--- src/rtl/fpu_op_scheduler.sv ---
// ---------------------------------------------------------------------------
// fpu_op_scheduler
//   Arbitrates two requesters onto one shared, fixed-latency FP datapath.
//   One operation is in flight at a time: IDLE -> START -> BUSY -> RESP.
//   Reserved ops (11) skip the datapath and answer with the canonical qNaN.
//
// Optional feature (compile-time macro): FPU_SCHED_NAN_BYPASS_EN
//   When defined, add/sub/mul with a NaN operand also skip the datapath
//   and answer with the canonical qNaN.
//
// Ports
//   clk, rst             clock, synchronous active-high reset
//   req_valid/req_ready  per-requester request handshake (2 bits)
//   req_op               2 bits per requester: 00 add, 01 sub, 10 mul, 11 rsvd
//   req_a, req_b         packed operands, requester i in [i*W +: W]
//   fpu_start            one-cycle launch pulse to the datapath
//   fpu_op, fpu_a, fpu_b latched operation, held until the response retires
//   fpu_result           datapath result, valid FPU_LATENCY cycles after start
//   resp_valid           one-hot result valid toward the owning requester
//   resp_ready           per-requester result accept
//   resp_data            result, stable while resp_valid is high
// ---------------------------------------------------------------------------
module fpu_op_scheduler #(
  parameter int SIGN_WIDTH        = 1,
  parameter int EXPONENT_WIDTH    = 11,
  parameter int SIGNIFICAND_WIDTH = 52,
  parameter int FPU_LATENCY       = 4
) (
  input  logic                                                         clk,
  input  logic                                                         rst,
  input  logic [1:0]                                                   req_valid,
  output logic [1:0]                                                   req_ready,
  input  logic [3:0]                                                   req_op,
  input  logic [2*(SIGN_WIDTH+EXPONENT_WIDTH+SIGNIFICAND_WIDTH)-1:0]   req_a,
  input  logic [2*(SIGN_WIDTH+EXPONENT_WIDTH+SIGNIFICAND_WIDTH)-1:0]   req_b,
  output logic                                                         fpu_start,
  output logic [1:0]                                                   fpu_op,
  output logic [SIGN_WIDTH+EXPONENT_WIDTH+SIGNIFICAND_WIDTH-1:0]       fpu_a,
  output logic [SIGN_WIDTH+EXPONENT_WIDTH+SIGNIFICAND_WIDTH-1:0]       fpu_b,
  input  logic [SIGN_WIDTH+EXPONENT_WIDTH+SIGNIFICAND_WIDTH-1:0]       fpu_result,
  output logic [1:0]                                                   resp_valid,
  input  logic [1:0]                                                   resp_ready,
  output logic [SIGN_WIDTH+EXPONENT_WIDTH+SIGNIFICAND_WIDTH-1:0]       resp_data
);

  localparam int W = SIGN_WIDTH + EXPONENT_WIDTH + SIGNIFICAND_WIDTH;

  localparam logic [1:0] OP_RSVD  = 2'b11;
  localparam logic [3:0] CNT_INIT = 4'(FPU_LATENCY - 1);

  // Canonical quiet NaN: sign 0, exponent all ones, significand MSB only.
  localparam logic [W-1:0] QNAN = {{SIGN_WIDTH{1'b0}}, {EXPONENT_WIDTH{1'b1}},
                                   1'b1, {(SIGNIFICAND_WIDTH-1){1'b0}}};

  typedef enum logic [1:0] {
    S_IDLE,
    S_START,
    S_BUSY,
    S_RESP
  } state_e;

  state_e         state_q;
  logic [3:0]     cnt_q;
  logic           owner_q;      // requester that owns the in-flight op
  logic           last_q;       // requester granted most recently
  logic           fpu_start_q;
  logic [1:0]     fpu_op_q;
  logic [W-1:0]   fpu_a_q;
  logic [W-1:0]   fpu_b_q;
  logic [1:0]     resp_valid_q;
  logic [W-1:0]   resp_data_q;

  logic           grant_id;
  logic           grant_any;
  logic [1:0]     sel_op;
  logic [W-1:0]   sel_a;
  logic [W-1:0]   sel_b;
  logic           bypass;

  // Round-robin pick: on a tie the requester not granted last wins.
  // NOTE: every signal written in always_comb gets a default first, so no
  // path leaves it unassigned and no latch is inferred.
  always_comb begin
    grant_id = req_valid[1];
    if (req_valid == 2'b11) grant_id = ~last_q;
  end

  assign grant_any = (state_q == S_IDLE) && (|req_valid);
  // The grant is combinational so a request withdrawn before this cycle
  // is never accepted.
  assign req_ready = grant_any ? (2'b01 << grant_id) : 2'b00;

  assign sel_op = grant_id ? req_op[3:2]   : req_op[1:0];
  assign sel_a  = grant_id ? req_a[W +: W] : req_a[0 +: W];
  assign sel_b  = grant_id ? req_b[W +: W] : req_b[0 +: W];

`ifdef FPU_SCHED_NAN_BYPASS_EN
  function automatic logic is_nan(input logic [W-1:0] x);
    return (&x[SIGNIFICAND_WIDTH +: EXPONENT_WIDTH]) && (|x[SIGNIFICAND_WIDTH-1:0]);
  endfunction

  assign bypass = (sel_op == OP_RSVD) || is_nan(sel_a) || is_nan(sel_b);
`else
  assign bypass = (sel_op == OP_RSVD);
`endif

  // NOTE: state is updated with non-blocking assignments and the reset is
  // sampled on the clock edge, so a mid-operation reset simply drops the op.
  always_ff @(posedge clk) begin
    if (rst) begin
      state_q      <= S_IDLE;
      cnt_q        <= '0;
      owner_q      <= 1'b0;
      last_q       <= 1'b1;
      fpu_start_q  <= 1'b0;
      fpu_op_q     <= 2'b00;
      fpu_a_q      <= '0;
      fpu_b_q      <= '0;
      resp_valid_q <= 2'b00;
      resp_data_q  <= '0;
    end else begin
      fpu_start_q <= 1'b0;
      unique case (state_q)
        S_IDLE: begin
          if (grant_any) begin
            owner_q  <= grant_id;
            fpu_op_q <= sel_op;
            fpu_a_q  <= sel_a;
            fpu_b_q  <= sel_b;
            if (bypass) begin
              resp_data_q  <= QNAN;
              resp_valid_q <= 2'b01 << grant_id;
              state_q      <= S_RESP;
            end else begin
              fpu_start_q <= 1'b1;      // high throughout START
              state_q     <= S_START;
            end
          end
        end
        S_START: begin
          cnt_q   <= CNT_INIT;
          state_q <= S_BUSY;
        end
        S_BUSY: begin
          // Counter reaching 0 marks the cycle fpu_result is valid.
          if (cnt_q == 4'd0) begin
            resp_data_q  <= fpu_result;
            resp_valid_q <= 2'b01 << owner_q;
            state_q      <= S_RESP;
          end else begin
            cnt_q <= cnt_q - 4'd1;
          end
        end
        S_RESP: begin
          // Only the owner's accept retires the response.
          if (resp_ready[owner_q]) begin
            resp_valid_q <= 2'b00;
            last_q       <= owner_q;
            state_q      <= S_IDLE;
          end
        end
        default: state_q <= S_IDLE;
      endcase
    end
  end

  assign fpu_start  = fpu_start_q;
  assign fpu_op     = fpu_op_q;
  assign fpu_a      = fpu_a_q;
  assign fpu_b      = fpu_b_q;
  assign resp_valid = resp_valid_q;
  assign resp_data  = resp_data_q;

endmodule

--- config.mk ---
export PLATFORM = asap7
export DESIGN_NAME = fpu_op_scheduler
export DESIGN_NICKNAME = d
export VERILOG_FILES = /design/src/rtl/fpu_op_scheduler.sv
export SDC_FILE = /design/constraint.sdc
export NUM_CORES = 1
export LEC_CHECK = 0
export BUFFER_PORTS_ARGS = -buffer_cell BUFx2_ASAP7_75t_R
export CORE_UTILIZATION = 40
export CORNER = TC
export CTS_CLUSTER_SIZE = 16
export DETAILED_ROUTE_END_ITERATION = 12
export GPL_ROUTABILITY_DRIVEN = 0
export HOLD_SLACK_MARGIN = 15.0
export PLACE_DENSITY = 0.7
export REMOVE_ABC_BUFFERS = 1
export SYNTH_ARGS = -nofsm -noshare
export SYNTH_HDL_FRONTEND = slang
export SYNTH_SLANG_ARGS = --single-unit
--- constraint.sdc ---
# times in ps, capacitances in fF
create_clock -name clk -period 340 [get_ports clk]
set_input_delay 34 -clock clk [delete_from_list [all_inputs] [get_ports clk]]
set_output_delay 34 -clock clk [all_outputs]
set_load 1 [all_outputs]
* Word-level counts from Yosys, hierarchy flattened
Index checks and enable logic that the tools add are counted.
** Operators by class
- Add/subtract/negate cells :: 1
- Eq/ne operators :: 10
- Shift operators :: 2
- Order comparisons :: 1
- Bitwise logic cells :: 3
- Reductions and logical operators :: 14
- Divide/modulo/power cells :: 0
- Muxes and demuxes :: 23
- Multipliers :: 0
** Operator list (count)
- $mux W64 :: 5
- $pmux W64 S2 :: 1
- $mux W2 :: 9
- $ne A2 B2 Y1 const B :: 5
- $eq A2 B2 Y1 const B :: 4
- $pmux W2 S4 :: 1
- $pmux W4 S2 :: 1
- $pmux W2 S3 :: 1
- $reduce_and A2 Y1 :: 3
- $reduce_and A5 Y1 :: 1
- $logic_not A4 Y1 :: 1
- $mux W1 :: 4
- $mux W4 :: 1
- $reduce_and A4 Y1 :: 1
- $reduce_bool A2 Y1 :: 2
- $shl A1 B1 Y2 const A :: 2
- $sub A4 B1 Y4 const B :: 1
- $not A1 Y1 :: 3
- $reduce_and A3 Y1 :: 1
- $reduce_bool A3 Y1 :: 1
- $reduce_or A3 Y1 :: 1
- $eq A2 B1 Y1 const B :: 1
- $logic_not A2 Y1 :: 1
- $lt A1 B2 Y1 const B :: 1
- other kinds (2) :: 2
** Word-level totals
- Memory bits (read-only) :: 0
- RAM bits :: 0
- Input bits :: 330
- Memories :: 0
- Word-level logic and storage cells :: 64
- Flip-flop bits (word level) :: 205
- Bits in latches :: 0
- Output and inout port bits :: 199

* Longest topological paths before layout
Gate-level depths: netlist of the first run.
- Word-level depth :: 7
- Depth in mapped cells :: 8
- Gate-level depth less buffers :: 5

* Least setup slack after synthesis of the first run
Ideal clock, no wire load.
- Path kind :: register to register
- From :: register last_q
- To :: register resp_data_q[10] (netlist: resp_data[10])
- Stages on the path, launching flop included :: 8
- Setup slack :: 62.6 ps
- Arrival time :: 256.0 ps
- Clock period less this slack :: 277.4 ps
- Buffers on the path :: 2
- Setup time :: 21.3 ps
- Required time :: 318.7 ps
- Path through :: DFFHQNx1 INVx1 AOI21x1 OA211x2 BUFx3 BUFx2 OR4x1 OAI21x1
** Between the ends
- Word-level cells in the longest chain between the ends :: 6
** Ends and longest elaborated chain
- start: declaration :: line 65 : logic last_q;
- start signal: assignment :: line 158 : last_q <= owner_q;
- $not A1 Y1 :: line 85 : if (req_valid == 2'b11) grant_id = ~last_q;
- $mux W1 :: line 85
- $mux W2 :: line 93 : assign sel_op = grant_id ? req_op[3:2] : req_op[1:0];
- $eq A2 B2 Y1 :: line 104 : assign bypass = (sel_op == OP_RSVD);
- $ne A2 B2 Y1 (no line)
- $reduce_and A4 Y1 (no line)
- end signal: assignment :: line 147 : resp_data_q <= fpu_result;
- end: declaration :: line 71 : logic [W-1:0] resp_data_q;
Every way passes these cells.
A chain may end at the register's enable or synchronous reset.

* Worst setup path in the final report of the first run
- From :: register state_q[0]
- To :: output req_ready[0]
** Between the ends
- Word-level cells in the longest chain between the ends :: 3
** Ends and longest elaborated chain
- start: declaration :: line 62 : state_e state_q;
- start signal: assignment :: line 111 : state_q <= S_IDLE;
- start signal: assignment :: line 133 : state_q <= S_RESP;
- start signal: assignment :: line 136 : state_q <= S_START;
- $logic_not A2 Y1 :: line 88 : assign grant_any = (state_q == S_IDLE) && (|req_valid);
- $logic_and A1 B1 Y1 :: line 88
- $mux W2 :: line 91 : assign req_ready = grant_any ? (2'b01 << grant_id) : 2'b00;
- end: declaration :: line 32 : output logic [1:0] req_ready,
Every way passes these cells.

==> results of run 1 <==
-- area by class of cell --
class / instances / share of cell area (%)
flip-flops and latches: 205 / 24.7
inverters: 260 / 4.74
multi-input cells: 581 / 26.5
repair buffers: 1306 / 40.0
well taps: 138 / 1.66
clock buffers: 40 / 2.40
-- flip-flops by register name (all words and copies together), names as in the netlist --
signal / count
resp_valid: 2
fpu_start: 1
fpu_op: 2
owner_q: 1
fpu_a: 64
fpu_b: 64
resp_data: 64
cnt_q: 4
state_q: 2
last_q: 1
-- per-stage QoR --
| stage | area, um^2 | setup slack (ps) | hold slack [ps] | utilization, % |
|---|---|---|---|---|
| after detailed placement | 180 | 26.4 | 67.7 | 51.3 |
| after CTS | 213 | 1.91 | -18.8 | 60.6 |
| after global placement | 180 | 29.3 | 67.1 | 51.3 |
| after global routing | 242 | -1.61 | 15.3 | 68.9 |
| after floorplan | 135 | -210 | 28.7 | - |
| final | 242 | 5.33 | 19.3 | 68.9 |
-- critical path, stage by stage, from the launching register on --
cell      delay (ps)
DFFHQNx2          63
AND2x4            26
OA211x2           45
BUFx16f           27
BUFx6f            29
-- synth_stat cells --
| library cell | instances | area share (%) |
|---|---|---|
| AO222x2 | 88 | 11 |
| OR4x1 | 66 | 4.7 |
| BUFx3 | 10 | 0.61 |
| BUFx6f | 4 | 0.41 |
| AND2x2 | 176 | 11 |
| AOI21x1 | 3 | 0.24 |
| NOR2x2 | 1 | 0.10 |
| OAI22x1 | 1 | 0.10 |
| OA211x2 | 62 | 5.1 |
| AND4x1 | 2 | 0.14 |
| AO21x1 | 5 | 0.31 |
| AO211x2 | 1 | 0.16 |
| OA22x2 | 1 | 0.10 |
| NAND3x2 | 1 | 0.20 |
| OR5x1 | 1 | 0.082 |
| BUFx4f | 6 | 0.49 |
| NOR2x1 | 3 | 0.18 |
| OAI21x1 | 54 | 4.4 |
| BUFx2 | 77 | 3.9 |
| INVx3 | 1 | 0.051 |
| NOR3x1 | 2 | 0.22 |
| OR2x2 | 54 | 3.3 |
| INVx1 | 258 | 7.9 |
| NAND2x1 | 9 | 0.55 |
| OR3x2 | 1 | 0.071 |
| OR3x1 | 44 | 2.7 |
| DFFHQNx1 | 205 | 42 |
| XNOR2x2 | 1 | 0.11 |
| OA21x2 | 2 | 0.14 |
| AND2x4 | 1 | 0.10 |
| NAND3x1 | 2 | 0.22 |
| INVx2 | 1 | 0.041 |
-- final timing paths --
| path | to | slack [ps] | depth (start not counted) |
|---|---|---|---|
| worst min register to register | resp_data[10] | 68 | 2 |
| worst min-delay path | resp_data[23] | 19 | 7 |
| worst max register to register | resp_data[53] | 13 | 8 |
| worst max-delay path | req_ready[0] | 5 | 4 |
-- cells by family after synthesis --
logic type	Yosys count	share of synthesized area (%)
xor+xnor	1	0.112
simple gates	363	23.4
compound gates	217	21.3
buf+inv	357	13.4
flops	205	41.8
-- report_power, final --
group          total [mW]  internal [mW]  switching (mW)
sequential          0.948          0.907          0.0410
clock               0.572          0.313           0.260
combinational        1.20          0.645           0.550
total                2.72           1.86           0.851
-- repair_timing --
action	4_1_cts	5_1_grt
pin swaps	0	4
hold buffers	357	390
cloned	0	2
setup buffers	3	3
endpoints found under the hold margin	200	145
resized for setup	12	4
endpoints found under the setup margin	2	2
-- per-layer routing --
| metal | vias up | share of wire (%) |
|---|---|---|
| M1 | 6289 | - |
| M2 | 8610 | 29 |
| M3 | 1967 | 47 |
| M4 | 381 | 18 |
| M5 | 0 | 6.1 |
| M6 | 0 | 0 |
| M7 | - | 0 |
==> impl_metrics.csv, run 1 <==
group,metric,value,unit
grt,grt_pass1_vias,13600,
die,dieArea,437,um^2
die,io_pins,529,
sta,finalSetupTns,0,ps
setup_path,crit_path_end_kind,"primary output",
grt,grt_max_degree,75,
min_path,hold_path.class,"in -> reg",
sta,relSlewSlack,49.0,%
grt,overflow,0,
sta,fin_skew,7.28,ps
setup_path,reg2reg_from,"state_q[0]",
setup_path,cp.required,306,ps
die,dieWidth,20.9,um
synth,yosysSeqAreaShare,41.8,%
cells_and_area,fill_cells,1348,
grt,busiest_layer,"M2",
placed_design,numPortBuffers,528,
clock_tree,clk_latency,96,ps
sta,slew_viol_final,0,
power_and_ir_drop,power-per-cell-area,11200,nW/um^2
cells_and_area,final_nets,2709,
sta,period_needed,335,ps
sta,fin_crit_sh,98.4,%
die,die_y,20.9,um
drt,viasPerCell,6.82,
cells_and_area,final_cell_mix,"1279 x BUFx2, 256 x INVx1, 204 x DFFHQNx1",
cells_and_area,final_common_cell,"BUFx2",
clock_tree,cts_buffer_depth,3,
synth,yosysWarnings,1,
power_and_ir_drop,fin_total_pwr,2.72,mW
placed_design,hpwl,3270,um
grt,grt_pass1_wl,7330,um
setup_path,startpoint,"state_q[0]",
cells_and_area,area_growth,69.2,%
job,drv_cap,0,
cells_and_area,antennaDiodeCount,0,
drt,post_drt_wl_per_cell,2.39,um
synth,ys_ff_latch,205,
synth,synth_cell_types,32,
cells_and_area,layout-drive-gt1-share,72.7,%
grt,m4_usage,6.65,%
placed_design,placed_cells,1735,
clock_tree,root_buffer,"BUFx4",
synth,netlist_area,143,um^2
drt,drc,0,
clock_tree,cts.sinks,205,
cells_and_area,post_layout_nonfiller_instances,2530,
sta,finalSetupViolCount,0,
clock_tree,numCtsBuffers,25,
sta,final_hold_viol_count,0,
die,rows,69,
drt,routed-wl-m3,2840,um
grt,grt.total_usage,13.0,%
drt,wl_m4,1080,um
grt,use_m3,25.0,%
sta,grt_setup_unrepaired,"yes",
drt,ant_nets,0,
drt,wirelength,6050,um
run_status,status,"finished, final reports clean",
cells_and_area,seq_area,59.8,um^2
sta,max_clock_freq,2990,MHz
drt,wl_m2,1760,um
setup_path,cp_max_fo,29,
drt,drt-initial-drc-count,356,
setup_path,cp-start-kind,"register",
setup_path,crit_type,"reg -> out",
die,fp.coreArea,351,um^2
power_and_ir_drop,p_leak,237,nW
synth,postSynthAreaPerCell,0.125,um^2
synth,synthCells,1143,
die,initial_core_util,40.7,%
grt,grt.m2_usage,27.9,%
clock_tree,cts_tree,"done",
cells_and_area,multi_input_area,64.0,um^2
setup_path,crit_arrival,301,ps
power_and_ir_drop,ir_worst_vdd,4.35,mV
clock_tree,ctsHtreeMaxLevel,1,
clock_tree,path_clk_slew,17,ps
drt,num_vias,17200,
min_path,hold_start,"fpu_result[23]",
sta,tightest_slew,163,ps
drt,drt_pass1_iterations,4,
Power figures use the tool's default switching activity.
==> run 2, diff against run 1 <==
--- a/config.mk
+++ b/config.mk
@@ -12,7 +12,7 @@
 export DETAILED_ROUTE_END_ITERATION = 12
 export GPL_ROUTABILITY_DRIVEN = 0
 export HOLD_SLACK_MARGIN = 15.0
-export PLACE_DENSITY = 0.7
+export PLACE_DENSITY = 0.73
 export REMOVE_ABC_BUFFERS = 1
 export SYNTH_ARGS = -nofsm -noshare
 export SYNTH_HDL_FRONTEND = slang
==> constraint.sdc (replaced) <==
# times in ps, capacitances in fF
create_clock -name clk -period 285 [get_ports clk]
set_input_delay 28.5 -clock clk [delete_from_list [all_inputs] [get_ports clk]]
set_output_delay 28.5 -clock clk [all_outputs]
set_load 1 [all_outputs]
==> run 2 against run 1 <==
- the flow now finishes with violations (negative setup slack)
- combinational power increased by 26%
- flip-flop and latch count unchanged
- critical path depth increased by 3
- design area increased by 4.9%
- largest cell class unchanged
- largest power group unchanged
==> impl_metrics.csv, run 2 (same netlist as run 1, synthesis figures left out) <==
group,metric,value,unit
run_status,status,"finished, violations left",
run_status,violations,"negative setup slack",
placed_design,hpwl,3440,um
clock_tree,cts.sinks,205,
drt,post_drt_wl_per_cell,2.60,um
clock_tree,cts_tree,"done",
die,fp.coreArea,351,um^2
power_and_ir_drop,p_leak,245,nW
drt,drc,0,
setup_path,crit_arrival,386,ps
setup_path,cp-start-kind,"register",
drt,viasPerCell,7.01,
die,initial_core_util,40.7,%
power_and_ir_drop,fin_total_pwr,3.29,mW
cells_and_area,layout-drive-gt1-share,73.9,%
drt,wirelength,6870,um
sta,relSlewSlack,63.2,%
cells_and_area,area_growth,77.6,%
grt,grt.total_usage,13.5,%
die,io_pins,529,
cells_and_area,final_cell_mix,"1342 x BUFx2, 256 x INVx1, 205 x DFFHQNx1",
cells_and_area,post_layout_nonfiller_instances,2640,
grt,overflow,0,
cells_and_area,final_nets,2820,
grt,grt_pass1_wl,7580,um
drt,num_vias,18500,
setup_path,crit_path_end_kind,"register",
power_and_ir_drop,power-per-cell-area,13000,nW/um^2
drt,wl_m4,1210,um
drt,drt_pass1_iterations,4,
placed_design,numPortBuffers,528,
sta,slew_viol_final,0,
sta,fin_crit_sh,104,%
setup_path,crit_type,"reg -> reg",
drt,routed-wl-m3,3350,um
placed_design,placed_cells,1759,
clock_tree,path_clk_slew,17,ps
cells_and_area,fin_area,254,um^2
die,rows,69,
die,dieArea,437,um^2
drt,wl_m2,1820,um
cells_and_area,antennaDiodeCount,0,
sta,finalSetupViolCount,114,
clock_tree,root_buffer,"BUFx4",
setup_path,cp.required,373,ps
die,dieWidth,20.9,um
placed_design,placed_area,183,um^2
cells_and_area,utilization,72.3,%
sta,max_clock_freq,3360,MHz
min_path,hold_path.class,"in -> reg",
sta,period_needed,298,ps
setup_path,cp_max_fo,25,
cells_and_area,final_common_cell,"BUFx2",
sta,grt_setup_unrepaired,"yes",
setup_path,reg2reg_slack,-13,ps
drt,ant_nets,0,
sta,fin_hold_ws,12.8,ps
sta,tightest_slew,118,ps
clock_tree,ctsHtreeMaxLevel,1,
die,die_y,20.9,um
job,drv_cap,0,
clock_tree,numCtsBuffers,25,
drt,drt-initial-drc-count,444,
clock_tree,clk_latency,98,ps
sta,fin_skew,7.19,ps
grt,grt_max_degree,65,
sta,final_hold_viol_count,0,
clock_tree,cts_buffer_depth,3,
grt,grt_pass1_vias,14000,
sta,fin_ws,-12.6,ps
power_and_ir_drop,ir_worst_vdd,4.12,mV
-- run 2: critical path, cell delays in order (launching register included) --
cell	delay (ps)
DFFHQNx1	58
INVx2	13
BUFx6f	19
OA211x2	44
BUFx3	37
BUFx6f	30
AO222x2	51
AND2x2	21
-- run 2: where the power goes --
part | internal (mW) | total (mW) | leakage [nW] | switching [mW]
Clock | 0.329 | 0.644 | 6.63 | 0.315
Sequential | 1.08 | 1.13 | 45.9 | 0.0516
Combinational | 0.820 | 1.51 | 193 | 0.693
-- run 2: final cells by class --
cell class                      count  area [um^2]
Inverter                          260         11.5
Timing Repair Buffer             1416          109
Multi-Input combinational cell    582         64.2
Clock buffer                       39         5.22
Sequential cell                   205         59.8
Tap cell                          138         4.02
Fill cell                        1164         97.2
-- run 2: timing repair --
item / CTS / global route
hold endpoints to repair: 201 / 199
setup endpoints to repair: 11 / 144
setup buffers: 9 / 16
resized for setup: 11 / 53
cloned: 1 / 14
hold buffers: 362 / 441
pin swaps: 4 / 61
-- run 2: through the flow --
step                      setup slack [ps]  TNS, ps
after global routing                 -17.5     -994
after floorplan                       -265   -44546
final                                -12.6     -584
after detailed placement              1.50        0
after global placement                2.01        0
after CTS                            -9.86    -13.1
-- run 2: path summary, 6_finish.rpt --
kind,startpoint,end,cells after the start
min reg2reg,resp_data[11],resp_data[11],2
min,req_b[44],fpu_b[44],5
max reg2reg,last_q,fpu_b[2],7
max,last_q,fpu_b[2],7
-- run 2: per-layer routing --
metal  GRT usage, %  part of all wire [%]
M5             4.64                   7.1
M6                0                 0.044
M4             7.07                    18
M7                0                     0
M2             27.5                    26
M3             26.8                    49
==> run 3, diff against run 2 <==
==> constraint.sdc (replaced) <==
# times in ps, capacitances in fF
create_clock -name clk -period 285 [get_ports clk]
set_input_delay 28.5 -clock clk [delete_from_list [all_inputs] [get_ports clk]]
set_output_delay 28.5 -clock clk [all_outputs]
set_load 2 [all_outputs]
==> run 3 against run 2 <==
- maximum frequency shrank 1.6%
- sequential share of layout area rose by 0.23 points
- global-route usage barely moved
- the run still ends with negative setup slack unresolved
- clock power shrank 0.6%
- utilization down 0.70 points
==> impl_metrics.csv, run 3 (same netlist as run 1, synthesis figures left out) <==
group,metric,value,unit
clock_tree,clk_latency,98,ps
sta,fin_skew,8.57,ps
cells_and_area,area_growth,75.8,%
grt,grt_pass1_vias,14000,
die,io_pins,529,
setup_path,cp_num_cells,7,
drt,drc,0,
clock_tree,numCtsBuffers,25,
sta,final_hold_viol_count,0,
sta,fin_hold_ws,12.6,ps
drt,post_drt_wl_per_cell,2.57,um
grt,overflow,0,
drt,routed-wl-m3,3310,um
die,dieWidth,20.9,um
sta,relSlewSlack,63.7,%
grt,grt_max_degree,65,
die,dieArea,437,um^2
setup_path,crit_buf_inv,3,
sta,grt_setup_unrepaired,"yes",
setup_path,cp_max_fo,12,
die,fp.coreArea,351,um^2
min_path,hold_path.class,"in -> reg",
setup_path,crit_arrival,383,ps
setup_path,worstReg2RegEnd,"resp_data[52]",
setup_path,cp.required,366,ps
die,rows,69,
grt,grt.total_usage,13.5,%
clock_tree,root_buffer,"BUFx4",
setup_path,crit_chain,"AND2x4, BUFx3, BUFx6f, OA211x2, NOR2x2, BUFx6f, OA211x2",
clock_tree,ctsHtreeMaxLevel,1,
run_status,status,"finished, violations left",
sta,period_needed,302,ps
setup_path,cp_slowest_cell,"DFFHQNx1",
clock_tree,cts_tree,"done",
drt,drt_pass1_iterations,7,
drt,ant_nets,0,
sta,fin_ws,-17.4,ps
placed_design,numPortBuffers,528,
drt,num_vias,18300,
setup_path,slowest_delay,58,ps
drt,wl_m4,1210,um
placed_design,place_ws,1.50,ps
clock_tree,cts_buffer_depth,3,
setup_path,crit_path_end_kind,"register",
sta,max_clock_freq,3310,MHz
drt,wl_m2,1800,um
clock_tree,cts.sinks,205,
cells_and_area,final_cell_mix,"1339 x BUFx2, 256 x INVx1, 205 x DFFHQNx1",
cells_and_area,final_common_cell,"BUFx2",
setup_path,crit_family,"compound AO/OA/AOI/OAI gates",
cells_and_area,final_nets,2806,
setup_path,reg2reg_slack,-17,ps
die,initial_core_util,40.7,%
die,die_y,20.9,um
power_and_ir_drop,fin_total_pwr,3.27,mW
run_status,violations,"negative setup slack",
setup_path,reg2regPathDepth,7,
power_and_ir_drop,power-per-cell-area,13000,nW/um^2
placed_design,hpwl,3440,um
min_path,hold_start,"req_b[89]",
grt,grt_pass1_wl,7580,um
job,drv_cap,0,
min_path,holdPathEnd,"fpu_b[25]",
power_and_ir_drop,p_leak,241,nW
power_and_ir_drop,ir_worst_vdd,4.02,mV
clock_tree,path_clk_slew,17,ps
sta,fin_crit_sh,106,%
drt,wirelength,6750,um
cells_and_area,layout-drive-gt1-share,73.8,%
drt,top_layer,"M6",
drt,drt-initial-drc-count,379,
sta,slew_viol_final,0,
sta,finalSetupViolCount,99,
setup_path,cp-start-kind,"register",
cells_and_area,antennaDiodeCount,0,
drt,viasPerCell,6.98,
setup_path,crit_type,"reg -> reg",
min_path,whs_path_depth,5,
sta,tightest_slew,116,ps
setup_path,reg2reg_from,"state_q[0]",
## run 3: how the worst max path moves through the flow
| stage | start | endpoint | slack (ps) |
|---|---|---|---|
| 2_1_floorplan | last_q | resp_data[51] | -265 |
| 3_3_place_gp | last_q | resp_data[1] | 2 |
| 3_5_place_dp | last_q | resp_data[16] | 2 |
| 4_1_cts | state_q[0] | req_ready[0] | -9 |
| 5_1_grt | state_q[0] | resp_data[52] | -21 |
| 6_report | state_q[0] | resp_data[52] | -17 |
## run 3: through the flow
step	cells	utilization, %	instance area [um^2]	setup TNS (ps)
2_1_floorplan	1046	-	135	-44550
3_5_place_dp	1759	52.2	183	0
6_report	2626	71.6	251	-484
3_3_place_gp	1759	52.2	183	0
5_1_grt	2626	71.6	251	-994
4_1_cts	2170	61.6	216	-9.97
## run 3: repair_timing
action | CTS | global route
gates resized for setup | 10 | 41
pin swaps | 5 | 49
endpoints found under the hold margin | 201 | 199
cloned | 1 | 9
setup buffers | 10 | 9
hold buffers | 362 | 438
setup endpoints to repair | 11 | 167
## run 3: area by class of cell
class / instances / area (um^2)
flip-flops and latches: 205 / 59.8
multi-input cells: 582 / 64.2
repair buffers: 1402 / 107
fillers: 1162 / 99.7
well taps: 138 / 4.02
clock buffers: 39 / 5.22
inverters: 260 / 11.5
## run 3: metal layers
layer  up-vias  global-route usage [%]
M2        9125                    27.6
M5           6                    4.69
M1        6485                       -
M3        2282                    26.8
M4         431                    7.04
M6           0                       0
M7           -                       0
## run 3: worst min-delay path: stages
cell     delay [ps]
BUFx2            15
BUFx2            18
BUFx2            19
AO222x2          27
AND2x2           18
## run 3: power by group
group	leakage (nW)	switching [mW]	total, mW	internal (mW)
Sequential	45.9	0.0515	1.13	1.08
Clock	6.63	0.311	0.640	0.329
Combinational	189	0.721	1.49	0.772
Total	241	1.08	3.27	2.18
